--- config.mk ---
export PLATFORM = asap7
export DESIGN_NAME = tank_scheduler
export DESIGN_NICKNAME = d
export VERILOG_FILES = /design/src/rtl/tank_pkg.sv /design/src/rtl/fill_ctrl.sv /design/src/rtl/tank_scheduler.sv
export SDC_FILE = /design/constraint.sdc
export NUM_CORES = 1
export LEC_CHECK = 0
export BUFFER_PORTS_ARGS = -buffer_cell BUFx2_ASAP7_75t_R
export CORE_AREA = 1.2 1.2 5.3 5.5
export CORNER = WC
export CTS_CLUSTER_DIAMETER = 20
export CTS_CLUSTER_SIZE = 40
export DETAILED_ROUTE_END_ITERATION = 10
export DIE_AREA = 0 0 6.5 6.7
export HOLD_SLACK_MARGIN = 12.0
export SYNTH_ARGS = -nofsm -noshare
export SYNTH_HDL_FRONTEND = slang
export SYNTH_SLANG_ARGS = --single-unit
--- constraint.sdc ---
# times in ps, capacitances in fF
create_clock -name clk -period 499 [get_ports clk]
set_clock_uncertainty 15 [all_clocks]
set_input_delay 149.7 -clock clk [delete_from_list [all_inputs] [get_ports clk]]
set_output_delay 149.7 -clock clk [all_outputs]
set_load 5 [all_outputs]
--- src/rtl/tank_pkg.sv ---
// Shared definitions for the tank scheduler: arbiter states, default
// watermarks and the round-robin selection helper.
package tank_pkg;

  // Arbiter states. GRANT is the single cycle in which consume is driven.
  // SETTLE gives the tank one cycle for its height to reflect the consume.
  typedef enum logic [1:0] {
    IDLE   = 2'd0,
    GRANT  = 2'd1,
    SETTLE = 2'd2,
    FAULT  = 2'd3
  } state_t;

  localparam int unsigned DefaultHeightW  = 8;
  localparam int unsigned DefaultLowMark  = 50;
  localparam int unsigned DefaultHighMark = 200;
  localparam int unsigned DefaultMinLevel = 0;

  // Picks which requester gets the port.
  // lastIdx is the index of the requester that was granted most recently.
  // When both requesters are asking, the one that was not served last wins.
  // Returns a one-hot grant vector, or zero if nobody is asking.
  function automatic logic [1:0] pickGrant(input logic [1:0] req,
                                           input logic       lastIdx);
    logic [1:0] sel;
    sel = 2'b00;
    unique case (req)
      2'b01:   sel = 2'b01;
      2'b10:   sel = 2'b10;
      2'b11:   sel = lastIdx ? 2'b01 : 2'b10;
      default: sel = 2'b00;
    endcase
    return sel;
  endfunction

endpackage

--- src/rtl/fill_ctrl.sv ---
// Fill hysteresis for the tank.
// Filling starts when the level falls to the low watermark or below.
// Filling stops at the high watermark, or when the level reaches the top of
// its range. Between the two watermarks the previous decision is kept.
module fill_ctrl
  import tank_pkg::*;
#(
  parameter int unsigned HEIGHT_W  = DefaultHeightW,
  parameter int unsigned LOW_MARK  = DefaultLowMark,
  parameter int unsigned HIGH_MARK = DefaultHighMark
) (
  input  logic                clk,
  input  logic                rst,
  input  logic [HEIGHT_W-1:0] height,
  output logic                fill
);

  localparam logic [HEIGHT_W-1:0] LowMarkC  = HEIGHT_W'(LOW_MARK);
  localparam logic [HEIGHT_W-1:0] HighMarkC = HEIGHT_W'(HIGH_MARK);
  localparam logic [HEIGHT_W-1:0] FullC     = {HEIGHT_W{1'b1}};

  logic fill_q;
  logic fill_d;

  // Next fill decision: the low watermark wins, then the stop conditions, else hold.
  always_comb begin
    fill_d = fill_q;
    if (height <= LowMarkC) begin
      fill_d = 1'b1;
    end else if ((height >= HighMarkC) || (height == FullC)) begin
      fill_d = 1'b0;
    end
  end

  // Hysteresis register, cleared by reset.
  always_ff @(posedge clk) begin
    if (rst) begin
      fill_q <= 1'b0;
    end else begin
      fill_q <= fill_d;
    end
  end

  assign fill = fill_q;

endmodule

--- src/rtl/tank_scheduler.sv ---
// Tank scheduler. It drives the tank's fill and consume inputs.
// Fill is handled by the fill_ctrl hysteresis sub-block.
// Two requesters share the single consume port through a round-robin
// arbiter FSM. Each grant is followed by one settle cycle.
// A tank error latches the block into FAULT, and only reset clears it.
module tank_scheduler
  import tank_pkg::*;
#(
  parameter int unsigned HEIGHT_W  = DefaultHeightW,
  parameter int unsigned LOW_MARK  = DefaultLowMark,
  parameter int unsigned HIGH_MARK = DefaultHighMark,
  parameter int unsigned MIN_LEVEL = DefaultMinLevel
) (
  input  logic                clk,
  input  logic                rst,
  input  logic [HEIGHT_W-1:0] height,
  input  logic                tank_error,
  input  logic [1:0]          req,
  output logic [1:0]          grant,
  output logic                fill,
  output logic                consume,
  output logic                fault
);

  // The watermarks must leave a real hysteresis band.
  if (HIGH_MARK <= LOW_MARK) begin : g_badMarks
    $fatal(1, "tank_scheduler: HIGH_MARK must be greater than LOW_MARK");
  end

  localparam logic [HEIGHT_W-1:0] MinLevelC = HEIGHT_W'(MIN_LEVEL);

  state_t     state_q, state_d;
  logic [1:0] grant_q, grant_d;
  logic       consume_q, consume_d;
  logic       fault_q, fault_d;
  logic       lastIdx_q, lastIdx_d;
  logic       fillRaw;
  logic       eligible;

  fill_ctrl #(
    .HEIGHT_W (HEIGHT_W),
    .LOW_MARK (LOW_MARK),
    .HIGH_MARK(HIGH_MARK)
  ) u_fillCtrl (
    .clk   (clk),
    .rst   (rst),
    .height(height),
    .fill  (fillRaw)
  );

  // A grant may issue only when someone asks and the tank is above the minimum level.
  assign eligible = (|req) && (height > MinLevelC);

  // Next state, next grant and pointer update; tank_error overrides everything.
  always_comb begin
    state_d   = state_q;
    grant_d   = 2'b00;
    lastIdx_d = lastIdx_q;
    if (tank_error) begin
      state_d = FAULT;
    end else begin
      unique case (state_q)
        IDLE, SETTLE: begin
          if (eligible) begin
            state_d   = GRANT;
            grant_d   = pickGrant(req, lastIdx_q);
            lastIdx_d = grant_d[1];
          end else begin
            state_d = IDLE;
          end
        end
        GRANT: begin
          state_d = SETTLE;
        end
        FAULT: begin
          state_d = FAULT;
        end
        default: begin
          state_d = IDLE;
        end
      endcase
    end
    consume_d = |grant_d;
    fault_d   = (state_d == FAULT);
  end

  // Arbiter state and registered outputs.
  // After reset the pointer says requester 1 was served last, so requester 0 is favoured.
  always_ff @(posedge clk) begin
    if (rst) begin
      state_q   <= IDLE;
      grant_q   <= 2'b00;
      consume_q <= 1'b0;
      fault_q   <= 1'b0;
      lastIdx_q <= 1'b1;
    end else begin
      state_q   <= state_d;
      grant_q   <= grant_d;
      consume_q <= consume_d;
      fault_q   <= fault_d;
      lastIdx_q <= lastIdx_d;
    end
  end

  // Both terms come straight from flops.
  // The fault flop forces fill off while the block sits in FAULT.
  assign fill    = fillRaw & ~fault_q;
  assign grant   = grant_q;
  assign consume = consume_q;
  assign fault   = fault_q;

endmodule

==> flow_results.org <==
** Placement
- Input and output buffers added on the ports amount to 17.
- At the end of routability-driven placement, the weighted congestion stood at 0.449.
- HPWL after detailed placement :: roughly 80 um

** Clocking
- Clock latency on the worst-skew pair, taken at its later pin, is about 54 ps.
- TritonCTS built the clock tree.
- Post-CTS repair timing setup buffer count :: 0
- Clock-pin slew was measured on the worst setup and hold paths at 23 ps.
- Clock tree synthesis selected as its root buffer the cell BUFx2_ASAP7_75t_R.
- The clock passes through at most 2 buffers.
- Clock tree synthesis inserted a total of 3 buffers.
- Depth of the CTS H-tree :: 1
- In this run, post-CTS repair resized a total of 0 instances.
- Clk sink count :: 8
- In this run, post-CTS hold repair placed 0 buffers.

** Finish
- Fillers :: between 90 and 100
- The area growth from synthesis to layout is 38.3%.
- Final design utilization :: 0.450
- After the last flow step, the layout net total stands at 73.
- Antenna diodes :: 0
- In the final layout, the share of cells above drive strength 1 is 0.483.

** Worst setup path
- Worst setup slack for register-to-register paths :: about 240 ps
- The worst register-to-register path begins at state_q[0].
- The worst setup path is of the reg -> out kind.
- Path depth of the worst reg2reg path :: 3
- Start point of the critical path :: u_fillCtrl.fill
- Maximum fanout along the worst path :: 4
- STA classifies the critical path startpoint as a flop.
- Arr. time, crit path :: roughly 220 ps
- For the worst setup path, the data required time is about 330 ps.
- In this run the critical register-to-register path is captured at state_q[0].
- The worst setup path is captured at an output pin.

** Global route
- GRT Max-Usage Layer :: M2
- The first global-routing pass estimated ~150 um of wire.
- Vias in the first global route :: approximately 400
- In the global route stage, overall resource usage came out at 0.0282.
- GRT Residual Overflow :: 0
- Entering global routing, the biggest net connects 5 pins.
- Routing usage on M2 :: 0.0513
- M4 usage :: 0.0116
- In the global route stage, M3 resource usage came out at 0.0473.

** Detailed routing
- Dividing the detail-routed wire length by the instance count gives a little over 1 um.
- Via density per instance :: 4.50
- After detailed routing, the total wire length is approximately 90 um.
- The first routing iteration left 16 violations.
- In this run the remaining antenna-violating nets after routing total 0.
- Post-route DRC violation count :: 0
- Detailed routing inserted a total of ~400 vias.
- Detailed-routing iteration count for the pre-antenna-repair pass :: 2

** Floorplan
- Die X-Extent :: ~6.5 um
- Floorplan core area :: 16.4 sq um
- The floorplan has 15 rows.
- Measured along the y axis, the die boundary spans approximately 6.7 um.
- The initial utilization of the core area, before any placement, comes to 0.325.
- Die area :: ~44 sq um
- 18 I/O pins were placed.

** Job
- Max-cap violations in this run came to 0.

** Power
- LEAKAGE :: 0.0810 uW
- Of the total power, the share spent switching nets is 0.256.
- Reported net switching power :: approximately 8.4 uW
- The internal portion of the total power is approximately 24 uW.
- Power density over cell area :: between 4000 and 5000 nW/um^2
- Sequential fraction of design power :: 0.509
- Across the VDD grid, the largest voltage drop is 0.928 mV.
- Of the total power, combinational logic draws 0.201.
- The share of total power dissipated in the clock network is 0.290.

** STA
- Count of final hold-check violations :: 0
- The max-slew violation count was 0.
- Tightest slew margin relative to the limit :: 0.818
- For this run, the top clock speed supported by timing is 2.59 GHz.
- Slew at the pin closest to its max-slew limit :: slightly below 60 ps
- Min Tclk post-route :: between 300 and 400 ps
- Total Negative Setup Slacks :: 0 ps
- Setup repair after global routing left no endpoint under its margin.
- Setup violations remaining at the end of the flow were counted as 0.
- Dividing the final minimum period by the clock period gives 0.772.

** Hold path
- In this run the most critical hold path is launched from state_q[0].
- Class of the tightest hold or removal check :: reg -> reg
- For hold timing, the worst endpoint is state_q[1].
- Counting instances, the worst hold path has a depth of 1.

** Logic synthesis
- The commonest cells after synthesis are 8 x DFFHQNx1_ASAP7_75t_R, 8 x INVx1_ASAP7_75t_R, 4 x AOI21x1_ASAP7_75t_R.
- After synthesis, the share of flip-flops with an asynchronous set or reset is 0.
- DFFHQNx1_ASAP7_75t_R takes more of the synthesized area than any other cell.
- Number of library cell types mapped by synthesis :: 18
- Sequential cell area fraction in the yosys report :: 0.437
- Synth area leaders :: DFFHQNx1_ASAP7_75t_R 44%, AOI21x1_ASAP7_75t_R 8.7%, INVx1_ASAP7_75t_R 6.6%
- Summing every instance area after synthesis gives about 5.3 sq um.
- The cell count after synthesis came out at 40.
- Average cell area after synthesis :: between 0.1 and 0.15 sq um
- Prevailing post-synth register cell :: DFFHQNx1_ASAP7_75t_R
- The synthesized design contains 8 register bits.
- The number of nets in the synthesized netlist is 53.
- Count of yosys warnings during synthesis :: 1
- Portion of synthesized cell area occupied by the leading cell type :: 0.437

** Run status
- The flow ran to the end, and the final reports show no timing, DRC or antenna violations.
## critical path, cell delays in order (launching register included)
cell	delay, ps
DFFHQNx1_ASAP7_75t_R	95
NOR2x1_ASAP7_75t_R	27
BUFx2_ASAP7_75t_R	45
## layer usage
metal  routed length, um  vias to the layer above
M3                    39                       28
M1                     -                      168
M2                    27                      187
M7                     0                        -
M5                    13                        0
M6                     0                        0
M4                     9                       13
## registers in the layout, summed over array words and instances (netlist names)
| signal | count |
|---|---|
| lastIdx_q | 1 |
| fault | 1 |
| grant | 2 |
| state_q | 2 |
| consume | 1 |
| u_fillCtrl.fill | 1 |
## power groups by stage
stage	clock network (uW)	logic (uW)	registers, uW
4_1_cts	9.66	6.67	16.7
2_1_floorplan	0	4.70	17.1
6_report	9.54	6.62	16.7
3_5_place_dp	0	6.65	17.2
5_1_grt	10.5	7.00	16.8
3_3_place_gp	0	6.64	17.2
## placed cells by master, fill, tap and decap left out
master	n
AND2x2_ASAP7_75t_R	1
AND2x4_ASAP7_75t_R	1
AND3x1_ASAP7_75t_R	2
AND4x2_ASAP7_75t_R	1
AO21x1_ASAP7_75t_R	3
AO221x2_ASAP7_75t_R	1
AOI21x1_ASAP7_75t_R	4
BUFx2_ASAP7_75t_R	20
DFFHQNx1_ASAP7_75t_R	8
INVx1_ASAP7_75t_R	8
NAND2x1_ASAP7_75t_R	1
NOR2x1_ASAP7_75t_R	1
OA211x2_ASAP7_75t_R	1
OA21x2_ASAP7_75t_R	1
OR2x2_ASAP7_75t_R	1
OR2x6_ASAP7_75t_R	1
OR3x1_ASAP7_75t_R	1
OR4x1_ASAP7_75t_R	2
## through the flow
stage               setup slack (ps)  std cells  total power (uW)  hold WS (ps)  cell area [sq um]
finish                           114         88              32.9          66.6               7.38
detailed placement              82.8         85              23.9          70.0               7.16
global placement                85.0         85              23.8          69.5               7.16
global route                    99.8         88              34.3          73.3               7.38
CTS                              111         88              33.1          68.0               7.38
floorplan                        104         40              21.8          61.4               5.34
## cells by family (layout without fill, tap and decap cells)
logic type	Yosys count	after routing	synth area share
simple gates	12	12	0.235
compound gates	10	10	0.208
buf+inv	10	28	0.120
flops	8	8	0.437
## worst max path at each step
stage | end | slack [ps]
floorplan | state_q[0] | 104
global placement | state_q[0] | 85
detailed placement | state_q[0] | 83
CTS | fill | 111
global route | fill | 100
finish | fill | 114
## cell type report
class                      instances  area [sq um]  area share
multi-input combinational         22          2.36       0.320
sequential                         8          2.33       0.316
timing repair buffer              17          1.24       0.168
tap                               30         0.875       0.119
inverter                           8         0.350      0.0474
clock buffer                       3         0.219      0.0296
(Power assumes the default switching activity.)
